The PDK used here is IHP SG13G2 with a modified .lib file: the timing, capacitance and power values were changed, while the .lef, .gds and wire RC files are unchanged. All results below are for the modified .lib, and differ from what the original PDK gives.

===== src/rtl/uart_cfg.sv =====
// uart_cfg: configurable UART with a small TX FIFO, runtime-selectable bit
// period (clk_div), one or two TX stop bits and optional parity.
// Build option: define UART_CFG_PARITY_EN to compile in parity generation and
// checking; without it the parity ports are accepted but ignored and
// rx_parity_err is held at 0.
module uart_cfg #(
  parameter int DATA_BITS = 8,
  parameter int DIV_W     = 16,
  parameter int TXF_DEPTH = 4
) (
  input  logic                 clk,
  input  logic                 rst_n,
  input  logic [DIV_W-1:0]     clk_div,
  input  logic                 two_stop,
  input  logic                 parity_en,
  input  logic                 parity_odd,
  input  logic [DATA_BITS-1:0] tx_data,
  input  logic                 tx_valid,
  output logic                 tx_ready,
  output logic                 tx,
  output logic                 tx_busy,
  input  logic                 rx,
  output logic [DATA_BITS-1:0] rx_data,
  output logic                 rx_valid,
  output logic                 rx_frame_err,
  output logic                 rx_parity_err
);

  localparam int AW = $clog2(TXF_DEPTH);
  localparam logic [DIV_W-1:0] DIV_MIN  = DIV_W'(4);
  localparam logic [DIV_W-1:0] DIV_ONE  = DIV_W'(1);
  localparam logic [2:0]       LAST_BIT = 3'(DATA_BITS - 1);

  // ------------------------------------------------------------------
  // Mode inputs as seen by the framers (parity forced off when not built)
  // ------------------------------------------------------------------
  logic             par_en_cfg;
  logic             par_odd_cfg;
  logic             rx_perr_reg;
  logic [DIV_W-1:0] div_eff;

`ifdef UART_CFG_PARITY_EN
  assign par_en_cfg    = parity_en;
  assign par_odd_cfg   = parity_odd;
  assign rx_parity_err = rx_perr_reg;
`else
  assign par_en_cfg    = 1'b0;
  assign par_odd_cfg   = 1'b0;
  assign rx_parity_err = 1'b0;
  logic unused_parity;
  assign unused_parity = ^{parity_en, parity_odd, rx_perr_reg};
`endif

  // Bit periods shorter than 4 clocks leave no room for mid-bit sampling.
  assign div_eff = (clk_div < DIV_MIN) ? DIV_MIN : clk_div;

  // ------------------------------------------------------------------
  // TX FIFO (pointers carry one extra wrap bit to tell full from empty)
  // ------------------------------------------------------------------
  logic [DATA_BITS-1:0] fifo_mem [TXF_DEPTH];
  logic [AW:0]          wr_ptr_reg;
  logic [AW:0]          rd_ptr_reg;
  logic                 fifo_empty;
  logic                 fifo_full;
  logic                 fifo_push;
  logic                 tx_pop;
  logic [DATA_BITS-1:0] fifo_head;

  assign fifo_empty = (wr_ptr_reg == rd_ptr_reg);
  assign fifo_full  = (wr_ptr_reg[AW] != rd_ptr_reg[AW]) &&
                      (wr_ptr_reg[AW-1:0] == rd_ptr_reg[AW-1:0]);
  assign fifo_push  = tx_valid && !fifo_full;
  assign fifo_head  = fifo_mem[rd_ptr_reg[AW-1:0]];
  assign tx_ready   = !fifo_full;

  // FIFO pointer update; push and pop in the same cycle both apply.
  always_ff @(posedge clk) begin
    if (!rst_n) begin
      wr_ptr_reg <= '0;
      rd_ptr_reg <= '0;
    end else begin
      if (fifo_push) wr_ptr_reg <= wr_ptr_reg + 1'b1;
      if (tx_pop)    rd_ptr_reg <= rd_ptr_reg + 1'b1;
    end
  end

  // FIFO storage write; contents need no reset since pointers define validity.
  always_ff @(posedge clk) begin
    if (rst_n && fifo_push) fifo_mem[wr_ptr_reg[AW-1:0]] <= tx_data;
  end

  // ------------------------------------------------------------------
  // TX framer
  // ------------------------------------------------------------------
  typedef enum logic [2:0] {
    TX_IDLE, TX_START, TX_DATA, TX_PARITY, TX_STOP
  } tx_state_t;

  tx_state_t            tx_state_reg, tx_state_next;
  logic [DIV_W-1:0]     tx_cnt_reg, tx_cnt_next;
  logic [DIV_W-1:0]     tx_div_reg, tx_div_next;
  logic [2:0]           tx_bit_reg, tx_bit_next;
  logic [DATA_BITS-1:0] tx_shift_reg, tx_shift_next;
  logic                 tx_two_reg, tx_two_next;
  logic                 tx_par_en_reg, tx_par_en_next;
  logic                 tx_par_bit_reg, tx_par_bit_next;
  logic                 tx_stop2_reg, tx_stop2_next;
  logic                 tx_out_reg;
  logic                 tx_frame_reg;
  logic                 tx_line;
  logic                 tx_bit_end;

  assign tx_bit_end = (tx_cnt_reg == tx_div_reg - DIV_ONE);

  // TX next-state logic; config is captured at pop and held for the frame.
  always_comb begin
    tx_state_next   = tx_state_reg;
    tx_cnt_next     = tx_bit_end ? '0 : tx_cnt_reg + DIV_ONE;
    tx_div_next     = tx_div_reg;
    tx_bit_next     = tx_bit_reg;
    tx_shift_next   = tx_shift_reg;
    tx_two_next     = tx_two_reg;
    tx_par_en_next  = tx_par_en_reg;
    tx_par_bit_next = tx_par_bit_reg;
    tx_stop2_next   = tx_stop2_reg;
    tx_pop          = 1'b0;
    tx_line         = 1'b1;
    case (tx_state_reg)
      TX_IDLE: begin
        tx_cnt_next = '0;
        if (!fifo_empty) begin
          tx_pop          = 1'b1;
          tx_state_next   = TX_START;
          tx_div_next     = div_eff;
          tx_two_next     = two_stop;
          tx_par_en_next  = par_en_cfg;
          tx_par_bit_next = (^fifo_head) ^ par_odd_cfg;
          tx_shift_next   = fifo_head;
        end
      end
      TX_START: begin
        tx_line = 1'b0;
        if (tx_bit_end) begin
          tx_state_next = TX_DATA;
          tx_bit_next   = '0;
        end
      end
      TX_DATA: begin
        tx_line = tx_shift_reg[0];
        if (tx_bit_end) begin
          tx_shift_next = tx_shift_reg >> 1;
          tx_stop2_next = 1'b0;
          if (tx_bit_reg == LAST_BIT) begin
            tx_state_next = tx_par_en_reg ? TX_PARITY : TX_STOP;
          end else begin
            tx_bit_next = tx_bit_reg + 3'd1;
          end
        end
      end
      TX_PARITY: begin
        tx_line = tx_par_bit_reg;
        if (tx_bit_end) tx_state_next = TX_STOP;
      end
      TX_STOP: begin
        tx_line = 1'b1;
        if (tx_bit_end) begin
          if (tx_two_reg && !tx_stop2_reg) tx_stop2_next = 1'b1;
          else                             tx_state_next = TX_IDLE;
        end
      end
      default: tx_state_next = TX_IDLE;
    endcase
  end

  // TX state register; the line is re-timed one cycle behind the state.
  always_ff @(posedge clk) begin
    if (!rst_n) begin
      tx_state_reg   <= TX_IDLE;
      tx_cnt_reg     <= '0;
      tx_div_reg     <= '0;
      tx_bit_reg     <= '0;
      tx_shift_reg   <= '0;
      tx_two_reg     <= 1'b0;
      tx_par_en_reg  <= 1'b0;
      tx_par_bit_reg <= 1'b0;
      tx_stop2_reg   <= 1'b0;
      tx_out_reg     <= 1'b1;
      tx_frame_reg   <= 1'b0;
    end else begin
      tx_state_reg   <= tx_state_next;
      tx_cnt_reg     <= tx_cnt_next;
      tx_div_reg     <= tx_div_next;
      tx_bit_reg     <= tx_bit_next;
      tx_shift_reg   <= tx_shift_next;
      tx_two_reg     <= tx_two_next;
      tx_par_en_reg  <= tx_par_en_next;
      tx_par_bit_reg <= tx_par_bit_next;
      tx_stop2_reg   <= tx_stop2_next;
      tx_out_reg     <= tx_line;
      tx_frame_reg   <= (tx_state_reg != TX_IDLE);
    end
  end

  assign tx = tx_out_reg;
  // tx_frame_reg covers the final re-timed stop-bit cycle after the FSM idles.
  assign tx_busy = (tx_state_reg != TX_IDLE) || !fifo_empty || tx_frame_reg;

  // ------------------------------------------------------------------
  // RX synchroniser and deframer
  // ------------------------------------------------------------------
  logic rx_meta_reg;
  logic rx_sync_reg;

  // Two-flop synchroniser for the asynchronous rx pin; idles high.
  always_ff @(posedge clk) begin
    if (!rst_n) begin
      rx_meta_reg <= 1'b1;
      rx_sync_reg <= 1'b1;
    end else begin
      rx_meta_reg <= rx;
      rx_sync_reg <= rx_meta_reg;
    end
  end

  typedef enum logic [2:0] {
    RX_IDLE, RX_START, RX_DATA, RX_PARITY, RX_STOP, RX_BREAK
  } rx_state_t;

  rx_state_t            rx_state_reg, rx_state_next;
  logic [DIV_W-1:0]     rx_cnt_reg, rx_cnt_next;
  logic [DIV_W-1:0]     rx_div_reg, rx_div_next;
  logic [2:0]           rx_bit_reg, rx_bit_next;
  logic [DATA_BITS-1:0] rx_shift_reg, rx_shift_next;
  logic                 rx_par_en_reg, rx_par_en_next;
  logic                 rx_par_odd_reg, rx_par_odd_next;
  logic                 rx_pacc_reg, rx_pacc_next;
  logic [DATA_BITS-1:0] rx_data_reg, rx_data_next;
  logic                 rx_valid_next;
  logic                 rx_valid_reg;
  logic                 rx_ferr_reg, rx_ferr_next;
  logic                 rx_perr_next;
  logic                 rx_bit_end;
  logic                 rx_half_end;

  assign rx_bit_end  = (rx_cnt_reg == rx_div_reg - DIV_ONE);
  assign rx_half_end = (rx_cnt_reg == (rx_div_reg >> 1) - DIV_ONE);

  // RX next-state logic; samples land mid-bit, one period after mid-start.
  always_comb begin
    rx_state_next   = rx_state_reg;
    rx_cnt_next     = rx_bit_end ? '0 : rx_cnt_reg + DIV_ONE;
    rx_div_next     = rx_div_reg;
    rx_bit_next     = rx_bit_reg;
    rx_shift_next   = rx_shift_reg;
    rx_par_en_next  = rx_par_en_reg;
    rx_par_odd_next = rx_par_odd_reg;
    rx_pacc_next    = rx_pacc_reg;
    rx_data_next    = rx_data_reg;
    rx_valid_next   = 1'b0;
    rx_ferr_next    = rx_ferr_reg;
    rx_perr_next    = rx_perr_reg;
    case (rx_state_reg)
      RX_IDLE: begin
        rx_cnt_next = '0;
        if (!rx_sync_reg) begin
          rx_state_next   = RX_START;
          rx_div_next     = div_eff;
          rx_par_en_next  = par_en_cfg;
          rx_par_odd_next = par_odd_cfg;
          rx_pacc_next    = 1'b0;
        end
      end
      RX_START: begin
        rx_cnt_next = rx_cnt_reg + DIV_ONE;
        if (rx_half_end) begin
          rx_cnt_next   = '0;
          rx_bit_next   = '0;
          // A start bit that has gone high again by mid-bit was a glitch.
          rx_state_next = rx_sync_reg ? RX_IDLE : RX_DATA;
        end
      end
      RX_DATA: begin
        if (rx_bit_end) begin
          rx_shift_next = {rx_sync_reg, rx_shift_reg[DATA_BITS-1:1]};
          if (rx_bit_reg == LAST_BIT) begin
            rx_state_next = rx_par_en_reg ? RX_PARITY : RX_STOP;
          end else begin
            rx_bit_next = rx_bit_reg + 3'd1;
          end
        end
      end
      RX_PARITY: begin
        if (rx_bit_end) begin
          rx_pacc_next  = rx_sync_reg ^ (^rx_shift_reg) ^ rx_par_odd_reg;
          rx_state_next = RX_STOP;
        end
      end
      RX_STOP: begin
        if (rx_bit_end) begin
          rx_data_next  = rx_shift_reg;
          rx_valid_next = 1'b1;
          rx_ferr_next  = !rx_sync_reg;
          rx_perr_next  = rx_pacc_reg;
          rx_state_next = rx_sync_reg ? RX_IDLE : RX_BREAK;
        end
      end
      RX_BREAK: begin
        rx_cnt_next = '0;
        if (rx_sync_reg) rx_state_next = RX_IDLE;
      end
      default: rx_state_next = RX_IDLE;
    endcase
  end

  // RX state and result registers.
  always_ff @(posedge clk) begin
    if (!rst_n) begin
      rx_state_reg   <= RX_IDLE;
      rx_cnt_reg     <= '0;
      rx_div_reg     <= '0;
      rx_bit_reg     <= '0;
      rx_shift_reg   <= '0;
      rx_par_en_reg  <= 1'b0;
      rx_par_odd_reg <= 1'b0;
      rx_pacc_reg    <= 1'b0;
      rx_data_reg    <= '0;
      rx_valid_reg   <= 1'b0;
      rx_ferr_reg    <= 1'b0;
      rx_perr_reg    <= 1'b0;
    end else begin
      rx_state_reg   <= rx_state_next;
      rx_cnt_reg     <= rx_cnt_next;
      rx_div_reg     <= rx_div_next;
      rx_bit_reg     <= rx_bit_next;
      rx_shift_reg   <= rx_shift_next;
      rx_par_en_reg  <= rx_par_en_next;
      rx_par_odd_reg <= rx_par_odd_next;
      rx_pacc_reg    <= rx_pacc_next;
      rx_data_reg    <= rx_data_next;
      rx_valid_reg   <= rx_valid_next;
      rx_ferr_reg    <= rx_ferr_next;
      rx_perr_reg    <= rx_perr_next;
    end
  end

  assign rx_data      = rx_data_reg;
  assign rx_valid     = rx_valid_reg;
  assign rx_frame_err = rx_ferr_reg;

endmodule


===== config.mk =====
export PLATFORM = ihp-sg13g2
export DESIGN_NAME = uart_cfg
export DESIGN_NICKNAME = d
export VERILOG_FILES = /design/src/rtl/uart_cfg.sv
export SDC_FILE = /design/constraint.sdc
export NUM_CORES = 1
export LEC_CHECK = 0
export BUFFER_PORTS_ARGS = -buffer_cell sg13g2_buf_2
export CAP_MARGIN = 20
export CORE_UTILIZATION = 38
export CTS_CLUSTER_DIAMETER = 120
export DETAILED_ROUTE_END_ITERATION = 16
export LIB_FILES = /design/modified/sg13g2_stdcell_typ_1p20V_25C.lib
export PLACE_DENSITY = 0.57
export RECOVER_POWER = 50
export REMOVE_ABC_BUFFERS = 1
export SLEW_MARGIN = 20
export SYNTH_ARGS = -nofsm -noshare
export SYNTH_HDL_FRONTEND = slang
export SYNTH_SLANG_ARGS = --single-unit

===== constraint.sdc =====
create_clock -name clk -period 2 [get_ports clk]
set_input_delay 0.1 -clock clk [delete_from_list [all_inputs] [get_ports clk]]
set_output_delay 0.1 -clock clk [all_outputs]
set_load 0.05 [all_outputs]

===== ihp-sg13g2_excerpts/config.mk =====
# From ihp-sg13g2/config.mk (excerpt)
# A value set with ?= is a default, which the design's own settings replace.
export DONT_USE_CELLS += \
sg13g2_lgcp_1 \
sg13g2_sighold \
sg13g2_slgcp_1 \
sg13g2_dfrbp_2
export CORE_MARGIN ?= 17.5
export PLACE_DENSITY ?= 0.65
export MIN_ROUTING_LAYER    ?= Metal2
export MAX_ROUTING_LAYER    ?= Metal5

===== ihp-sg13g2_excerpts/tech.lef =====
# From ihp-sg13g2/lef/sg13g2_tech.lef (excerpt)
LAYER Metal1
  TYPE ROUTING ;
  DIRECTION HORIZONTAL ;
  PITCH 0.42 ;
  WIDTH 0.16 ;
END Metal1
LAYER Metal2
  TYPE ROUTING ;
  DIRECTION VERTICAL ;
  PITCH 0.48 ;
  WIDTH 0.20 ;
END Metal2
LAYER Metal3
  TYPE ROUTING ;
  DIRECTION HORIZONTAL ;
  PITCH 0.42 ;
  WIDTH 0.20 ;
END Metal3
LAYER Metal4
  TYPE ROUTING ;
  DIRECTION VERTICAL ;
  PITCH 0.48 ;
  WIDTH 0.20 ;
END Metal4
LAYER Metal5
  TYPE ROUTING ;
  DIRECTION HORIZONTAL ;
  PITCH 0.42 ;
  WIDTH 0.20 ;
END Metal5
# From ihp-sg13g2/lef/sg13g2_stdcell.lef (excerpt)
SITE CoreSite
  CLASS CORE ;
  SIZE 0.48 BY 3.78 ;
END CoreSite

===== ihp-sg13g2_excerpts/setRC.tcl =====
# From ihp-sg13g2/setRC.tcl (excerpt)
# Resistance in kohm and capacitance in pF, per um of wire. Final timing uses extracted values instead.
set_layer_rc -layer Metal2 -resistance 2.53519E-03 -capacitance 1.69121E-04
set_layer_rc -layer Metal3 -resistance 1.54329E-03 -capacitance 1.82832E-04
set_layer_rc -layer Metal4 -resistance 6.31424E-04 -capacitance 1.66454E-04
set_layer_rc -layer Metal5 -resistance 6.84051E-04 -capacitance 8.57431E-05
set_wire_rc -signal -resistance 2.07259E-03 -capacitance 1.73072E-04
set_wire_rc -clock -resistance 2.48603E-03 -capacitance 1.44812E-04

===== ihp-sg13g2_excerpts/modified/cells.lib =====
/* modified .lib: these are not the original PDK's values */
/* Excerpt of the modified library that the flow read. Cells: for some kinds of gate, the type with
   the most instances after synthesis (run 1). It also covers part of the worst setup path after
   synthesis (run 1). Delay tables are given for some arcs of that path, cut to the rows and columns
   near its slews and loads. Of an arc's conditions, only those that set its delay on the path are
   kept. The other tables are samples, cut to their first index points. Other cells, attributes and
   tables are omitted. */
/* /design/modified/sg13g2_stdcell_typ_1p20V_25C.lib (modified) */
library (sg13g2_stdcell_typ_1p20V_25C) {
  delay_model : table_lookup;
  capacitive_load_unit (1,pf);
  leakage_power_unit : "1pW";
  time_unit : "1ns";
  voltage_unit : "1V";
  nom_voltage : 1.2;
  power_lut_template (POWER_7x7ds1) {
    variable_1 : input_transition_time;
    variable_2 : total_output_net_capacitance;
  }
  lu_table_template (TIMING_DELAY_7x7ds1) {
    variable_1 : input_net_transition;
    variable_2 : total_output_net_capacitance;
  }
  power_lut_template (passive_POWER_7x1ds1) {
    variable_1 : input_transition_time;
  }
  cell (sg13g2_a21oi_1) {
    area : 9.072;
    cell_leakage_power : 186.598;
    pin (Y) {
      direction : "output";
      function : "!((A1*A2)+B1)";
      max_capacitance : 0.3;
      timing () {
        related_pin : "A2";
        timing_sense : negative_unate;
        timing_type : combinational;
        cell_fall (TIMING_DELAY_7x7ds1) {
          index_1 ("0.0186, 0.0966");
          index_2 ("0.001, 0.0234");
          values ( \
            "0.0446009, 0.141008", \
            "0.0739757, 0.179095" \
          );
        }
      }
    }
    pin (A1) {
      direction : "input";
      capacitance : 0.00421949;
    }
    pin (A2) {
      direction : "input";
      capacitance : 0.00426929;
    }
    pin (B1) {
      direction : "input";
      capacitance : 0.00402961;
    }
  }
  cell (sg13g2_and2_1) {
    area : 9.072;
    cell_leakage_power : 209.167;
    pin (X) {
      direction : "output";
      function : "(A*B)";
      max_capacitance : 0.3;
    }
    pin (A) {
      direction : "input";
      capacitance : 0.00246628;
    }
    pin (B) {
      direction : "input";
      capacitance : 0.00246004;
    }
  }
  cell (sg13g2_and4_1) {
    area : 14.5152;
    pin (X) {
      direction : "output";
      function : "(A*B*C*D)";
      max_capacitance : 0.3;
      timing () {
        related_pin : "C";
        timing_sense : positive_unate;
        timing_type : combinational;
        cell_rise (TIMING_DELAY_7x7ds1) {
          index_1 ("0.0186, 0.0966");
          index_2 ("0.001, 0.0234");
          values ( \
            "0.0841197, 0.135713", \
            "0.101671, 0.153443" \
          );
        }
      }
    }
    pin (A) {
      direction : "input";
      capacitance : 0.00229868;
    }
    pin (B) {
      direction : "input";
      capacitance : 0.00242092;
    }
    pin (C) {
      direction : "input";
      capacitance : 0.00241645;
    }
    pin (D) {
      direction : "input";
      capacitance : 0.00242418;
    }
  }
  cell (sg13g2_buf_1) {
    area : 7.2576;
    cell_leakage_power : 229.459;
    pin (X) {
      direction : "output";
      function : "A";
      max_capacitance : 0.3;
    }
    pin (A) {
      direction : "input";
      capacitance : 0.00221812;
    }
  }
  cell (sg13g2_buf_8) {
    area : 23.5872;
    pin (X) {
      direction : "output";
      function : "A";
      max_capacitance : 2.4;
      timing () {
        related_pin : "A";
        timing_sense : positive_unate;
        timing_type : combinational;
        cell_rise (TIMING_DELAY_7x7ds1) {
          index_1 ("0.0186, 0.0966, 0.174");
          index_2 ("0.001, 0.1872");
          values ( \
            "0.0530769, 0.122275", \
            "0.0889946, 0.15931", \
            "0.112362, 0.184543" \
          );
        }
      }
    }
    pin (A) {
      direction : "input";
      capacitance : 0.00839446;
    }
  }
  cell (sg13g2_dfrbpq_1) {
    area : 48.9888;
    cell_leakage_power : 857.667;
    pin (Q) {
      direction : "output";
      function : "IQ";
      max_capacitance : 0.3;
      timing () {
        related_pin : "CLK";
        timing_sense : non_unate;
        timing_type : rising_edge;
        cell_rise (TIMING_DELAY_7x7ds1) {
          index_1 ("0.0186, 0.0966");
          index_2 ("0.001, 0.0234");
          values ( \
            "0.15006, 0.212694", \
            "0.186128, 0.249314" \
          );
        }
      }
    }
    pin (CLK) {
      direction : "input";
      capacitance : 0.00409913;
      internal_power () {
        rise_power (passive_POWER_7x1ds1) {
          index_1 ("0.0186, 0.0966");
          values ( \
            "0.0101631, 0.00980766" \
          );
        }
      }
    }
    pin (D) {
      direction : "input";
      capacitance : 0.00210104;
    }
    pin (RESET_B) {
      direction : "input";
      capacitance : 0.00752826;
    }
    ff (IQ,IQN) {
      clear : "RESET_B'";
      clocked_on : "CLK";
      next_state : "D";
    }
  }
  cell (sg13g2_inv_1) {
    area : 5.4432;
    cell_leakage_power : 129.157;
    pin (Y) {
      direction : "output";
      function : "!(A)";
      max_capacitance : 0.3;
      timing () {
        related_pin : "A";
        timing_sense : negative_unate;
        timing_type : combinational;
        cell_rise (TIMING_DELAY_7x7ds1) {
          index_1 ("0.0186, 0.0966");
          index_2 ("0.001, 0.0234, 0.039");
          values ( \
            "0.0123388, 0.0509381, 0.0768822", \
            "0.0239, 0.0764274, 0.103405" \
          );
        }
      }
    }
    pin (A) {
      direction : "input";
      capacitance : 0.00392841;
    }
  }
  cell (sg13g2_mux2_1) {
    area : 18.144;
    cell_leakage_power : 307.924;
    pin (X) {
      direction : "output";
      function : "(!S*A0)+(S*A1)";
      max_capacitance : 0.3;
      internal_power () {
        related_pin : "S";
        rise_power (POWER_7x7ds1) {
          index_1 ("0.0186, 0.0966, 0.174");
          index_2 ("0.001, 0.0234, 0.039");
          values ( \
            "0.00816909, 0.00851163, 0.00853638", \
            "0.00808689, 0.00841206, 0.00846462", \
            "0.00805881, 0.00832026, 0.0083757" \
          );
        }
      }
    }
    pin (A0) {
      direction : "input";
      capacitance : 0.00364252;
    }
    pin (A1) {
      direction : "input";
      capacitance : 0.00377884;
    }
    pin (S) {
      direction : "input";
      capacitance : 0.00661591;
    }
  }
  cell (sg13g2_mux2_2) {
    area : 19.9584;
    pin (X) {
      direction : "output";
      function : "(!S*A0)+(S*A1)";
      max_capacitance : 0.6;
      timing () {
        related_pin : "A0";
        timing_sense : positive_unate;
        timing_type : combinational;
        cell_fall (TIMING_DELAY_7x7ds1) {
          index_1 ("0.0186, 0.0966, 0.174");
          index_2 ("0.001, 0.0468, 0.078");
          values ( \
            "0.127905, 0.224123, 0.266797", \
            "0.164146, 0.260614, 0.303726", \
            "0.194272, 0.293038, 0.336091" \
          );
        }
      }
    }
    pin (A0) {
      direction : "input";
      capacitance : 0.00363142;
    }
    pin (A1) {
      direction : "input";
      capacitance : 0.0037666;
    }
    pin (S) {
      direction : "input";
      capacitance : 0.00660526;
    }
  }
  cell (sg13g2_nand2_1) {
    area : 7.2576;
    cell_leakage_power : 169.803;
    pin (Y) {
      direction : "output";
      function : "!(A*B)";
      max_capacitance : 0.3;
      timing () {
        related_pin : "A";
        timing_sense : negative_unate;
        timing_type : combinational;
        cell_rise (TIMING_DELAY_7x7ds1) {
          index_1 ("0.0186, 0.0966");
          index_2 ("0.001, 0.0234, 0.039");
          values ( \
            "0.0136308, 0.0521162, 0.0780576", \
            "0.0262234, 0.0777078, 0.104575" \
          );
        }
      }
      internal_power () {
        related_pin : "B";
        rise_power (POWER_7x7ds1) {
          index_1 ("0.0186, 0.0966, 0.174");
          index_2 ("0.001, 0.0234");
          values ( \
            "0.00239769, 0.00257904", \
            "0.00221017, 0.00241171", \
            "0.00235317, 0.00233591" \
          );
        }
      }
    }
    pin (A) {
      direction : "input";
      capacitance : 0.0032611;
    }
    pin (B) {
      direction : "input";
      capacitance : 0.00336528;
    }
  }
  cell (sg13g2_nor2_1) {
    area : 7.2576;
    cell_leakage_power : 126.044;
    pin (Y) {
      direction : "output";
      function : "!(A+B)";
      max_capacitance : 0.3;
    }
    pin (A) {
      direction : "input";
      capacitance : 0.00422655;
    }
    pin (B) {
      direction : "input";
      capacitance : 0.00405749;
    }
  }
  cell (sg13g2_nor2_2) {
    area : 10.8864;
    pin (Y) {
      direction : "output";
      function : "!(A+B)";
      max_capacitance : 0.3;
      timing () {
        related_pin : "A";
        timing_sense : negative_unate;
        timing_type : combinational;
        cell_rise (TIMING_DELAY_7x7ds1) {
          index_1 ("0.0186, 0.0966, 0.174");
          index_2 ("0.001, 0.0234");
          values ( \
            "0.029152, 0.0785902", \
            "0.0464188, 0.101305", \
            "0.0551969, 0.11894" \
          );
        }
      }
    }
    pin (A) {
      direction : "input";
      capacitance : 0.00806661;
    }
    pin (B) {
      direction : "input";
      capacitance : 0.00779;
    }
  }
  cell (sg13g2_o21ai_1) {
    area : 9.072;
    cell_leakage_power : 255.813;
    pin (Y) {
      direction : "output";
      function : "!((A1+A2)*B1)";
      max_capacitance : 0.3;
      timing () {
        related_pin : "A1";
        timing_sense : negative_unate;
        timing_type : combinational;
        cell_rise (TIMING_DELAY_7x7ds1) {
          index_1 ("0.0186, 0.0966, 0.174");
          index_2 ("0.001, 0.0234");
          values ( \
            "0.0661731, 0.221391", \
            "0.0943948, 0.253472", \
            "0.112745, 0.280927" \
          );
        }
      }
    }
    pin (A1) {
      direction : "input";
      capacitance : 0.00323669;
    }
    pin (A2) {
      direction : "input";
      capacitance : 0.00320698;
    }
    pin (B1) {
      direction : "input";
      capacitance : 0.00308124;
    }
  }
  cell (sg13g2_or2_1) {
    area : 9.072;
    cell_leakage_power : 170.045;
    pin (X) {
      direction : "output";
      function : "(A+B)";
      max_capacitance : 0.3;
      timing () {
        related_pin : "A";
        timing_sense : positive_unate;
        timing_type : combinational;
        cell_rise (TIMING_DELAY_7x7ds1) {
          index_1 ("0.0186, 0.0966, 0.174");
          index_2 ("0.001, 0.0234");
          values ( \
            "0.0450934, 0.0978728", \
            "0.0748243, 0.128022", \
            "0.0939976, 0.147891" \
          );
        }
      }
    }
    pin (A) {
      direction : "input";
      capacitance : 0.00313531;
    }
    pin (B) {
      direction : "input";
      capacitance : 0.00291734;
    }
  }
  cell (sg13g2_tiehi) {
    area : 7.2576;
    cell_leakage_power : 96.3897;
    pin (L_HI) {
      direction : "output";
      function : "1";
    }
  }
  cell (sg13g2_xor2_1) {
    area : 14.5152;
    cell_leakage_power : 236.566;
    pin (X) {
      direction : "output";
      function : "(A^B)";
      max_capacitance : 0.3;
      timing () {
        related_pin : "A";
        timing_sense : positive_unate;
        timing_type : combinational;
        when : "!B";
        cell_rise (TIMING_DELAY_7x7ds1) {
          index_1 ("0.0186, 0.0966");
          index_2 ("0.001, 0.0234");
          values ( \
            "0.0660886, 0.189189", \
            "0.100006, 0.222483" \
          );
        }
      }
    }
    pin (A) {
      direction : "input";
      capacitance : 0.00729649;
    }
    pin (B) {
      direction : "input";
      capacitance : 0.00652222;
    }
  }
}

(results with the modified .lib)
---- After elaboration in Yosys (flattened, before gate mapping) ----
Memory sizes are Yosys's and may differ from the RTL's. A register that Yosys moved wholly into a read port is not among the register bits.
Cells that the tools add are included.
storage, ports and cells
  flip-flop bits (word level) ............. 115
  RAM bits ................................ 32
  bits of input ports ..................... 31
  word-level logic and storage cells ...... 146
  memories ................................ 1
memory list
  memory    depth  bits a word  read ports  clocked after memory_dff  wr ports  line  RTL
  fifo_mem  4      8            1           1                         1         60    logic [DATA_BITS-1:0] fifo_mem [TXF_DEPTH];
cells by class
  add/sub/neg operators ................... 9
  order comparisons ....................... 1
  equal/unequal tests ..................... 34
  mux-type cells .......................... 45
  bitwise logic cells ..................... 3
  reductions and logical operators ........ 31
operators with widths
  cell                   number
  $mux 3                 21
  $eq 16x16->1           3
  $mux 16                3
  $ne 2x2->1 const B     17
  $add 16x1->16 const B  2
  $pmux 16 s2            1
  $sub 16x1->16 const B  2
  $pmux 3 s6             1
  $lt 16x3->1 const B    1
  $mux 8                 2
  $pmux 8 s2             1
  $sub 15x1->16 const B  1
  $eq 3x3->1 const B     5
  $pmux 3 s5             1
  $reduce_and 7->1       2
  $add 3x1->3 const B    4
  $eq 3x2->1 const B     4
  $pmux 3 s2             2
  $reduce_and 4->1       3
  $reduce_and 2->1       5
  $mux 1                 8
  $reduce_bool 2->1      4
  $reduce_xor 8->1       1
  $eq 3x1->1 const B     2
  other kinds (15)       27

---- Logic depth before layout (Yosys ltp) ----
Gate-level depths: netlist (run 1).
  depth after elaboration ................. 7
  depth in mapped cells ................... 13
  gate-level depth less buffers ........... 8

---- Worst setup path before layout (run 1) ----
OpenSTA, ideal clock, no wires.
  kind .................................... flip-flop to flip-flop
  start point ............................. reg rx_div_reg[8]
  end point ............................... reg rx_cnt_reg[13]
  arrival time ............................ 1.350 ns
  data required time ...................... 1.887 ns
  path slack .............................. 0.538 ns
  cell stages (with the launch flop) ...... 13
  buffers on the path ..................... 4
  cells stage by stage .................... dfrbpq_1 > buf_4 > xor2_1 > mux2_1 > mux2_2 > nor2_2 > and4_1 > buf_8 > a21oi_1 > o21ai_1 > buf_4 > buf_16 > nor2_2
on the way
  longest elaborated chain between the ends .. 4
  elaborated cells between the ends (all ways) .. 7
ends and longest elaborated chain
  item                                                   line      RTL
  start: declaration                                     231       logic [DIV_W-1:0] rx_div_reg, rx_div_next;
  start signal: assignment                               333       rx_div_reg <= rx_div_next;
  $sub 16x1->16 / $sub 15x1->16 (equally long branches)  245, 246
  $eq 16x16->1, on equally long branches                 245, 246
  $mux 16, on equally long branches                      251, 275
  $pmux 16 s2 (*)                                        262       case (rx_state_reg)
  end signal: assignment                                 332       rx_cnt_reg <= rx_cnt_next;
  end: declaration                                       230       logic [DIV_W-1:0] rx_cnt_reg, rx_cnt_next;
Mark *: on every way between the ends. The rest lies on a longest branch, timed or not.
A chain may end at the register's enable or synchronous reset.

---- Worst setup path after layout (run 1) ----
  start point ............................. reg rx_div_reg[2]
  end point ............................... reg rx_cnt_reg[5]
The elaborated chain is that of the path after synthesis.

---- Cells and area after synthesis (run 1), for the excerpt's cell types ----
instances and area
  cell type                      number  area of all instances (µm²)
  dfrbpq_1                       149     7,299.3
  nand2_1                        94      682.2
  nor2_1                         66      479.0
  mux2_1                         64      1,161.2
  a21oi_1                        59      535.2
  buf_1                          54      391.9
  xor2_1                         42      609.6
  and2_1                         42      381.0
  o21ai_1                        29      263.1
  inv_1                          17      92.5
  nor2_2                         13      141.5
  buf_8                          12      283.0
  and4_1                         9       130.6
  or2_1                          8       72.6
  mux2_2                         2       39.9
  tiehi                          1       7.3
  types not in the excerpt (26)  284     3,559.6
  total                          945     16,129.7

---- Cell delays on the worst setup path before layout (run 1) ----
OpenSTA, ideal clock, no wires.
start of the path
  kind .................................... flip-flop to flip-flop
  clock arrival at the launching flip-flop .. 0.0000 ns
arcs
  cell type  arc       edges         input slew (ns)  fanout  load capacitance (pF)  cell delay (ns)
  dfrbpq_1   CLK to Q  rise to rise  0.0000           1       0.0038                 0.1492
  buf_4      A to X    rise to rise  0.0267           5       0.0302                 0.0941
  xor2_1     A to X    rise to rise  0.0447           2       0.0092                 0.1226
  mux2_1     S to X    rise to fall  0.0965           1       0.0036                 0.1957
  mux2_2     A0 to X   fall to fall  0.0406           2       0.0123                 0.1619
  nor2_2     A to Y    fall to rise  0.0552           2       0.0060                 0.0489
  and4_1     C to X    rise to rise  0.0441           1       0.0085                 0.1072
  buf_8      A to X    rise to rise  0.0372           4       0.0148                 0.0668
  a21oi_1    A2 to Y   rise to fall  0.0208           2       0.0062                 0.0678
  o21ai_1    A1 to Y   fall to rise  0.0612           1       0.0038                 0.1011
  buf_4      A to X    rise to rise  0.0814           6       0.0379                 0.1282
  buf_16     A to X    rise to rise  0.0532           10      0.0800                 0.0840
  nor2_2     A to Y    rise to fall  0.0333           1       0.0021                 0.0221
end of the path
  arrival time ............................ 1.3498 ns
  data required time ...................... 1.8873 ns
  path slack .............................. 0.5375 ns

(results with the modified .lib)
==> flow_summary.toml, run 1 <==
[grt]
grt_pass1_wl_um = 42230
vias_in_the_first_global_route = 6823
grt_max_degree = 17
groute.usage.overall_pct = 6.121
antenna_found_initial = 0
grt_remaining_overflow = 0

[floorplanning]
rows = 54
die_area_mm2 = 0.05809
core-area_mm2 = 0.04193
boundaryPins = 45
start_util_pct = 38.46
n_tap_cell = 0
floorplan.die.width_um = 241.0
die_outline_height_um = 241.0

[pwr]
power.switching_fraction_pct = 23.33
power.switching_w = 0.002468
worst_ir_drop_vdd_uv = 5557
pwr_density_cell_mw_per_mm2 = 562.6
cell_internal_power_dissipation_w = 0.008107
seqPwrFrac_pct = 42.6
total_leakage_power_nw = 2582
clock_power_share_pct = 40.2
power_frac_comb_pct = 17.2

[detailed_routing]
routed_wirelength_normalized_by_instance_count_um = 21.85
via_count = 6585
drtPass1Iterations = 4
drt_first_iter_violations = 347
wirelength_um = 25690
antenna_violating_nets_post_route = 0
post_drt_via_cell_ratio = 5.599
residual_drc_count = 0

[setup_path]
worst_setup_path_start_kind = "flop"
worst_ep_arrival_ns = 1.99
ff2ff_path_depth = 10
cp_data_required_time_ns = 2.23
cp_slowest_stage_delay_ns = 0.24
critical_path.slowest_cell = "sg13g2_dfrbpq_1"
end_kind = "flop"
cp_common_cell = "sg13g2_a221oi_1"
crit_path_max_fanout = 8
critical_path_class = "reg2reg"
path_cells = "buf_1, xnor2_1, a221oi_1, a221oi_1, nand3_1, a221oi_1, a21oi_2, o21ai_1, buf_2, nor2_1"

[timing]
final.period_utilization_pct = 87.79
setup_total_negative_slack_ns = 0
setup_slack_ns = 0.2442
final_hold_viol_count = 0
setup_repair_after_global_routing_missed_its_margin = "no"
max_freq_mhz = 569.5
timing.slew.headroom_pct = 84.44
fin_skew_ns = 0.004792
fanout_violations = 1
timing_worst_slew_pin_value_ns = 0.3900
setup_viol = 0
final_period_minus_worst_setup_slack_ns = 1.756
report.final.slew_viol_count = 0

[hold_path]
whs_path_depth = 3
holdCritPathClass = "in2reg"

[clock_tree]
path_clk_slew_ns = 0.03
clock_sinks = 149
cts-buffers-inserted = 49
cts.htree.levels = 5
max-clock-path-buffers = 3
tritoncts = "built"
postCtsResizedCells = 0
root_buffer = "sg13g2_buf_8"
worst_skew_pair.late_latency_ns = 0.35

[placement]
post-place-ws_ns = 0.2281
dp.final_hpwl_um = 18570
dpl-instance-area_mm2 = 0.01682
dpl.cell_count = 1089
numPortBuffers = 41
routabilityCongestion = 0.4622

[synthesis]
postSynthCellCount = 945
postSynthRegisterBits = 149
postSynthAreaPerCell_um2 = 17.07
yosysTopAreaCellShare_pct = 45.25
synthTopCellsByArea = "sg13g2_dfrbpq_1, sg13g2_mux2_1, sg13g2_nand2_1"
synthDistinctLibCells = 42
synth_sequential_area_ratio_pct = 45.25
ys_warn_count = 1
synth_top_area_cell = "sg13g2_dfrbpq_1"
synth.cell_area_mm2 = 0.01613

[cells_and_area]
finalInstanceArea_mm2 = 0.01880
count_of_nets_after_finishing = 1198
drive_above_1_share_pct = 9.184
final_util_pct = 44.83
ff_latch_area_mm2 = 0.007299
largest_register_ffs = 32
num-fill-cells = 2531
layout_common_cells = "sg13g2_dfrbpq_1, sg13g2_tiehi, sg13g2_nand2_1"
final-instance-count-excl-fill = 1176
combined_area_of_the_multi_input_logic_cells_mm2 = 0.007564
areaGrowthSynthToFinish_pct = 16.55
number_of_antenna_cells_inserted = 0

[flow_run]
maxCapViolations = 0

[status]
outcome = "finished, violations left"
failed_checks = "fanout limit"
==> critical path, delay by kind of cell, from the launching register on <==
kind / cells / cell delay (ns)
AOI/OAI and AO/OA: 5 / 0.78
xor gates and xnor gates: 1 / 0.12
buffers and inverters: 2 / 0.39
DFF: 1 / 0.24
and+or+nand+nor: 2 / 0.11
==> power groups by stage <==
| stage | combinational [W] | sequential (W) | clock [W] |
|---|---|---|---|
| after floorplan | 0.00137 | 0.00450 | 0 |
| after global placement | 0.00177 | 0.00454 | 0 |
| after detailed placement | 0.00179 | 0.00455 | 0 |
| after CTS | 0.00184 | 0.00452 | 0.00433 |
| after global routing | 0.00202 | 0.00455 | 0.00448 |
| final | 0.00182 | 0.00451 | 0.00425 |
==> metal layers <==
metal	vias up	wire length, µm	GRT usage [%]
Metal1	3619	-	-
Metal2	2852	14030	15.44
Metal3	112	11110	9.632
Metal4	2	544	0.007538
Metal5	-	10	0
==> stage by stage <==
stage	power (W)	hold slack [ns]
floorplan	0.005874	0.1578
global placement	0.006310	0.2314
detailed placement	0.006333	0.2318
CTS	0.01068	0.05048
global route	0.01105	0.1274
finish	0.01058	0.1071
==> worst paths after layout <==
check,endpoint,slack [ns],from
worst max-delay path,rx_cnt_reg[5],0.24,rx_div_reg[2]
worst min-delay path,tx_par_bit_reg,0.11,rst_n
worst max register to register,rx_cnt_reg[5],0.24,rx_div_reg[2]
worst min register to register,rx_sync_reg,0.24,rx_meta_reg
==> area by class of cell <==
| type | instances | share of cell area (%) |
|---|---|---|
| tie | 150 | 5.791 |
| clock buffer | 49 | 8.001 |
| clock inverter | 11 | 0.3185 |
| timing repair buffer | 122 | 6.331 |
| inverter | 17 | 0.4922 |
| multi-input combinational | 678 | 40.24 |
| sequential | 149 | 38.83 |
==> cell families after synthesis <==
logic type | share of synthesized area (%)
simple gates | 23.76
other cells | 0.08999
mux | 9.337
flops | 45.25
xor+xnor | 7.289
compound gates | 6.511
buf+inv | 7.762
==> what timing repair did <==
item                                   4_1_cts  5_1_grt
hold buffers                                27        0
setup buffers                                0        0
endpoints found under the hold margin       67        0
==> cells in the mapped netlist <==
cell type	number
sg13g2_a22oi_1	8
sg13g2_nor2_1	66
sg13g2_nand3b_1	19
sg13g2_dfrbpq_1	149
sg13g2_buf_16	3
sg13g2_nor4_2	5
sg13g2_and2_1	42
sg13g2_nand2_1	94
sg13g2_a21o_1	5
sg13g2_inv_1	17
sg13g2_nand2_2	1
sg13g2_a221oi_1	6
sg13g2_tiehi	1
sg13g2_nor2b_1	21
sg13g2_nor3_2	2
sg13g2_or2_1	8
sg13g2_or3_2	2
sg13g2_buf_8	12
sg13g2_nand4_1	17
sg13g2_a21oi_2	1
sg13g2_dlygate4sd2_1	3
sg13g2_and4_1	9
sg13g2_or4_1	4
sg13g2_mux2_2	2
sg13g2_nor2_2	13
sg13g2_nor4_1	20
sg13g2_xor2_1	42
sg13g2_tielo	1
sg13g2_mux4_1	8
sg13g2_nor3_1	19
sg13g2_nand3_1	34
sg13g2_buf_2	16
sg13g2_mux2_1	64
sg13g2_nand2b_1	29
sg13g2_buf_1	54
sg13g2_xnor2_1	39
sg13g2_dlygate4sd1_1	1
sg13g2_and3_1	7
sg13g2_buf_4	10
sg13g2_or3_1	3
sg13g2_o21ai_1	29
sg13g2_a21oi_1	59
Note: power is estimated with default switching activity, not from simulation.
==> run 2: changes to the inputs <==
--- a/config.mk
+++ b/config.mk
@@ -14,6 +14,7 @@
 export PLACE_DENSITY = 0.57
 export RECOVER_POWER = 50
 export REMOVE_ABC_BUFFERS = 1
+export SETUP_SLACK_MARGIN = 0.3
 export SLEW_MARGIN = 20
 export SYNTH_ARGS = -nofsm -noshare
 export SYNTH_HDL_FRONTEND = slang
==> constraint.sdc (replaced) <==
create_clock -name clk -period 2 [get_ports clk]
set_input_delay 0.1 -clock clk [delete_from_list [all_inputs] [get_ports clk]]
set_output_delay 0.1 -clock clk [all_outputs]
set_load 0.005 [all_outputs]
(results with the modified .lib)
==> run 2 against run 1 <==
The run still ends with fanout limit unresolved. Clock-buffer cell count is the same. Total power grew 0.28%. Critical path depth stayed put. Maximum frequency grew 9.7%. Non-clock buffer count is 19 higher. Utilization grew 0.52 points. Clock skew barely moved. Die area unchanged. Global-route usage hardly changed. Register-to-register slack improved by 0.15 ns. Largest power group unchanged.
==> flow_summary.toml, run 2 (synthesized netlist as in run 1, its figures left out) <==
[placement]
dpl-instance-area_mm2 = 0.01682
numPortBuffers = 41
routabilityCongestion = 0.4622
dp.final_hpwl_um = 18570

[setup_path]
ff2ff_path_depth = 10
worst_ep_arrival_ns = 1.83
r2r_setup_slack_ns = 0.40
end_kind = "flop"
cpLargestDelayFamily = "simple AND/OR/NAND/NOR gates"
worst_setup_path_start_kind = "flop"
critical_path_class = "reg2reg"
crit_path_max_fanout = 6
path_depth = 10
crit-reg2reg-capture = "rx_cnt_reg[1]"
cp_slowest_stage_delay_ns = 0.23
critical_path_buf_inv_count = 3
reg2reg_from = "rx_div_reg[9]"
cp_data_required_time_ns = 2.23
critical_path.slowest_cell = "sg13g2_dfrbpq_1"
path_cells = "nor4_2, buf_1, and4_1, a221oi_1, or3_1, a21oi_1, o21ai_1, buf_2, buf_4, nor2_1"

[clock_tree]
cts.htree.levels = 5
clock_sinks = 149
cts-buffers-inserted = 49
path_clk_slew_ns = 0.03
root_buffer = "sg13g2_buf_8"
tritoncts = "built"
max-clock-path-buffers = 3
worst_skew_pair.late_latency_ns = 0.35

[detailed_routing]
via_count = 6635
post_drt_via_cell_ratio = 5.552
wirelength_um = 25930
drtPass1Iterations = 5
antenna_violating_nets_post_route = 0
routed_wirelength_normalized_by_instance_count_um = 21.70
drt_first_iter_violations = 306
residual_drc_count = 0

[floorplanning]
core-area_mm2 = 0.04193
die_area_mm2 = 0.05809
floorplan.die.width_um = 241.0
die_outline_height_um = 241.0
n_tap_cell = 0
boundaryPins = 45
rows = 54
start_util_pct = 38.46

[timing]
fanout_violations = 1
fin_skew_ns = 0.004972
final_hold_viol_count = 0
setup_repair_after_global_routing_missed_its_margin = "no"
report.final.slew_viol_count = 0
max_freq_mhz = 624.6
timing_worst_slew_pin_value_ns = 0.3909
final.period_utilization_pct = 80.05
final_period_minus_worst_setup_slack_ns = 1.601
timing.slew.headroom_pct = 84.41
setup_total_negative_slack_ns = 0
setup_viol = 0

[grt]
groute.usage.overall_pct = 6.128
grt_remaining_overflow = 0
grt_pass1_wl_um = 42290
grt_max_degree = 17
antenna_found_initial = 0
vias_in_the_first_global_route = 6838

[cells_and_area]
ff_latch_area_mm2 = 0.007312
areaGrowthSynthToFinish_pct = 17.90
mostFrequentLayoutCell = "sg13g2_tiehi"
number_of_antenna_cells_inserted = 0
combined_area_of_the_multi_input_logic_cells_mm2 = 0.007579
largest_register_ffs = 32
num-fill-cells = 2518
count_of_nets_after_finishing = 1217
finalInstanceArea_mm2 = 0.01902
drive_above_1_share_pct = 10.38
layout_common_cells = "sg13g2_tiehi, sg13g2_dfrbpq_1, sg13g2_nand2_1"

[flow_run]
maxCapViolations = 0

[hold_path]
whs_path_depth = 3
holdCritPathClass = "in2reg"
holdCritStartpoint = "rst_n"
min_delay_worst_endpoint = "tx_par_bit_reg"

[pwr]
total_leakage_power_nw = 2568
worst_ir_drop_vdd_uv = 10340
pwr_density_cell_mw_per_mm2 = 557.7

[status]
failed_checks = "fanout limit"
outcome = "finished, violations left"
-- run 2: per-layer routing --
layer | track usage, % | wire length, µm | part of all wire, % | up-vias
Metal1 | - | - | - | 3658
Metal2 | 15.46 | 13920 | 54 | 2851
Metal3 | 9.638 | 11150 | 43 | 126
Metal4 | 0.007538 | 857 | 3.3 | 0
Metal5 | 0 | 0 | 0 | -
-- run 2: cell type report --
class	instances	area share (%)
inverters	17	0.4866
tie cells	150	5.725
repair buffers	141	7.261
clock buffers	49	7.910
flip-flops and latches	149	38.45
multi-input cells	678	39.85
clock inverters	11	0.3149
-- run 2: worst register-to-register path: cells and delay by family, from the launching register on --
kind                   cells  stage delay, ns
AND/OR/NAND/NOR            4            0.57
AO/OA/AOI/OAI              3            0.35
buffers and inverters      3            0.33
flip-flops                 1            0.23
-- run 2: metrics by stage --
stage	util (%)	instances	setup slack [ns]	power (W)	hold WS [ns]
after CTS	45.02	1181	0.3099	0.01068	0.05048
after global placement	40.11	1089	0.2732	0.006278	0.2314
after detailed placement	40.11	1089	0.2281	0.006300	0.2318
after floorplan	-	994	0.0005824	0.005843	0.1578
after global routing	45.35	1195	0.2371	0.01108	0.1274
final	45.35	1195	0.3991	0.01061	0.1022
-- run 2: power by group --
group,internal (W),switching (W)
Sequential,0.00426,0.000253
Combinational,0.000862,0.000982
Clock,0.00303,0.00122
-- run 2: repair_timing --
item                                   CTS  global route
pin swaps                                2            13
setup buffers                            5            14
resized for setup                        3            15
hold buffers                            27             0
setup endpoints to repair               25            35
endpoints found under the hold margin   67             0
-- run 2: worst max path at each step --
| stage | from | endpoint | slack [ns] |
|---|---|---|---|
| floorplan | rx_div_reg[8] | rx_cnt_reg[1] | 0.0006 |
| global placement | rx_div_reg[2] | rx_cnt_reg[5] | 0.27 |
| detailed placement | rx_div_reg[2] | rx_cnt_reg[5] | 0.23 |
| CTS | rx_div_reg[8] | rx_shift_reg[3] | 0.31 |
| global route | rx_div_reg[4] | rx_data[3] | 0.24 |
| finish | rx_div_reg[9] | rx_cnt_reg[1] | 0.40 |
==> run 3: changes to the inputs <==
==> constraint.sdc (replaced) <==
create_clock -name clk -period 1.6 [get_ports clk]
set_input_delay 0.08 -clock clk [delete_from_list [all_inputs] [get_ports clk]]
set_output_delay 0.08 -clock clk [all_outputs]
set_load 0.005 [all_outputs]
(results with the modified .lib)
==> run 3 against run 2 <==
Setup slack worse by 0.28 ns. Largest power group unchanged. Design area is 3.9% higher. Critical endpoint is now rx_cnt_reg[14]. Maximum frequency is 7.8% higher. The flow still finishes with violations (fanout limit). Global-route usage is 0.17 points higher. Sequential power is 25% higher. Sequential share of layout area is 1.4 points lower.
==> flow_summary.toml, run 3 (synthesized netlist as in run 1, its figures left out) <==
[timing]
timing.slew.headroom_pct = 87.99
final_period_minus_worst_setup_slack_ns = 1.485
finalHoldWorstSlack_ns = 0.07036
final.period_utilization_pct = 92.81
fin_skew_ns = 0.007192
report.final.slew_viol_count = 0
setup_viol = 0
setup_slack_ns = 0.1151
final_hold_viol_count = 0
fanout_violations = 1
setup_repair_after_global_routing_missed_its_margin = "yes"
max_freq_mhz = 673.4
timing_worst_slew_pin_value_ns = 0.3011

[floorplanning]
n_tap_cell = 0
rows = 54
die_outline_height_um = 241.0
die_area_mm2 = 0.05809
floorplan.die.width_um = 241.0
core-area_mm2 = 0.04193
start_util_pct = 38.46
boundaryPins = 45

[detailed_routing]
metal4_length_um = 412
drt_first_iter_violations = 264
detailroute.wirelength.metal3_um = 11510
drtPass1Iterations = 4
routed_wirelength_normalized_by_instance_count_um = 21.71
antenna_violating_nets_post_route = 0
residual_drc_count = 0
metal2_length_um = 15200
via_count = 6843
wirelength_um = 27120
post_drt_via_cell_ratio = 5.479

[cells_and_area]
count_of_nets_after_finishing = 1271
number_of_antenna_cells_inserted = 0
final-instance-count-excl-fill = 1249
combined_area_of_the_multi_input_logic_cells_mm2 = 0.007699
areaGrowthSynthToFinish_pct = 22.47
drive_above_1_share_pct = 14.01
layout_common_cells = "sg13g2_tiehi, sg13g2_dfrbpq_1, sg13g2_buf_1"
largest_register_ffs = 32
ff_latch_area_mm2 = 0.007325
num-fill-cells = 2475
mostFrequentLayoutCell = "sg13g2_tiehi"

[clock_tree]
tritoncts = "built"
max-clock-path-buffers = 3
path_clk_slew_ns = 0.03
root_buffer = "sg13g2_buf_8"
worst_skew_pair.late_latency_ns = 0.35
clock_sinks = 149
cts-buffers-inserted = 49
cts.htree.levels = 5

[grt]
global_route.usage.metal2_pct = 15.75
grt_pass1_wl_um = 43420
vias_in_the_first_global_route = 7089
global_route.usage.metal3_pct = 10.03
antenna_found_initial = 0
grt_max_degree = 17
top_usage_layer = "Metal2"
groute.usage.overall_pct = 6.299
grt_use_metal4_pct = 0
grt_remaining_overflow = 0

[placement]
post-place-ws_ns = -0.02960
routabilityCongestion = 0.4643
dp.final_hpwl_um = 19260
dpl.cell_count = 1113
numPortBuffers = 41

[pwr]
cell_internal_power_dissipation_w = 0.01034
worst_ir_drop_vdd_uv = 12360
power.switching_w = 0.003147
power.switching_fraction_pct = 23.34
clock_power_share_pct = 39.6
pwr_density_cell_mw_per_mm2 = 682.7
power_frac_comb_pct = 18.8
seqPwrFrac_pct = 41.7
total_leakage_power_nw = 2512

[setup_path]
path_cells = "buf_2, nor4_2, buf_8, buf_1, a21oi_1, nor2_2, and4_2, a21oi_2, o21ai_1, buf_2, buf_8, nor2_2"
worst_ep_arrival_ns = 1.72
r2r_setup_slack_ns = 0.12
path_depth = 12
crit-reg2reg-capture = "rx_cnt_reg[14]"
critical_path.slowest_cell = "sg13g2_dfrbpq_2"
end_kind = "flop"
cpLargestDelayFamily = "buffers and inverters"
ff2ff_path_depth = 12
crit_path_max_fanout = 7
critical_path_buf_inv_count = 5
cp_data_required_time_ns = 1.83
critical_path_class = "reg2reg"
worst_setup_path_start_kind = "flop"
cp_slowest_stage_delay_ns = 0.20
reg2reg_from = "rx_div_reg[1]"

[hold_path]
holdCritStartpoint = "rst_n"
min_delay_worst_endpoint = "tx_frame_reg"
whs_path_depth = 3
holdCritPathClass = "in2reg"

[status]
failed_checks = "fanout limit"
outcome = "finished, violations left"

[flow_run]
maxCapViolations = 0
==> run 3: per-stage QoR <==
| step | util (%) | cell area, µm² | power [W] | TNS (ns) |
|---|---|---|---|---|
| after floorplan | - | 16040 | 0.007303 | -5.894 |
| after global placement | 40.68 | 17060 | 0.007914 | 0 |
| after detailed placement | 40.68 | 17060 | 0.007948 | -0.2265 |
| after CTS | 46.57 | 19530 | 0.01353 | 0 |
| after global routing | 47.11 | 19760 | 0.01407 | 0 |
| final | 47.11 | 19760 | 0.01349 | 0 |
==> run 3: repair_timing <==
item,4_1_cts,5_1_grt
gates resized for setup,48,27
pin swaps,56,21
hold buffers,27,0
hold endpoints to repair,67,0
setup buffers,30,19
setup endpoints to repair,71,81
cloned,0,0
==> run 3: power groups by stage <==
stage | logic (W) | registers [W] | clock network (W)
after floorplan | 0.00169 | 0.00562 | 0
after global placement | 0.00226 | 0.00565 | 0
after detailed placement | 0.00229 | 0.00566 | 0
after CTS | 0.00247 | 0.00562 | 0.00543
after global routing | 0.00279 | 0.00566 | 0.00562
final | 0.00253 | 0.00562 | 0.00534
==> run 3: final cells by class <==
class | instances | area share [%]
multi-input cells | 678 | 38.97
flip-flops and latches | 149 | 37.08
repair buffers | 195 | 10.06
clock buffers | 49 | 7.614
tie cells | 150 | 5.511
inverters | 17 | 0.4684
clock inverters | 11 | 0.3031
==> run 3: per-layer routing <==
metal | part of all wire (%) | vias to the layer above
Metal5 | 0 | -
Metal4 | 1.5 | 0
Metal3 | 42 | 75
Metal2 | 56 | 3003
Metal1 | - | 3765
==> run 3: how the worst max path moves through the flow <==
stage	start	end
final	rx_div_reg[1]	rx_cnt_reg[14]
after CTS	rx_div_reg[3]	rx_cnt_reg[11]
after global placement	rx_div_reg[2]	rx_cnt_reg[3]
after detailed placement	rx_div_reg[2]	rx_cnt_reg[3]
after global routing	rx_div_reg[3]	rx_cnt_reg[3]
after floorplan	rx_div_reg[8]	rx_cnt_reg[1]
==> run 3: worst reg2reg max path, stage delays in order (launching register included) <==
cell and delay (ns):
sg13g2_dfrbpq_2 0.20, sg13g2_buf_2 0.08, sg13g2_nor4_2 0.13, sg13g2_buf_8 0.10, sg13g2_buf_1 0.08, sg13g2_a21oi_1 0.14
sg13g2_nor2_2 0.09, sg13g2_and4_2 0.12, sg13g2_a21oi_2 0.07, sg13g2_o21ai_1 0.13, sg13g2_buf_2 0.11, sg13g2_buf_8 0.09
sg13g2_nor2_2 0.03
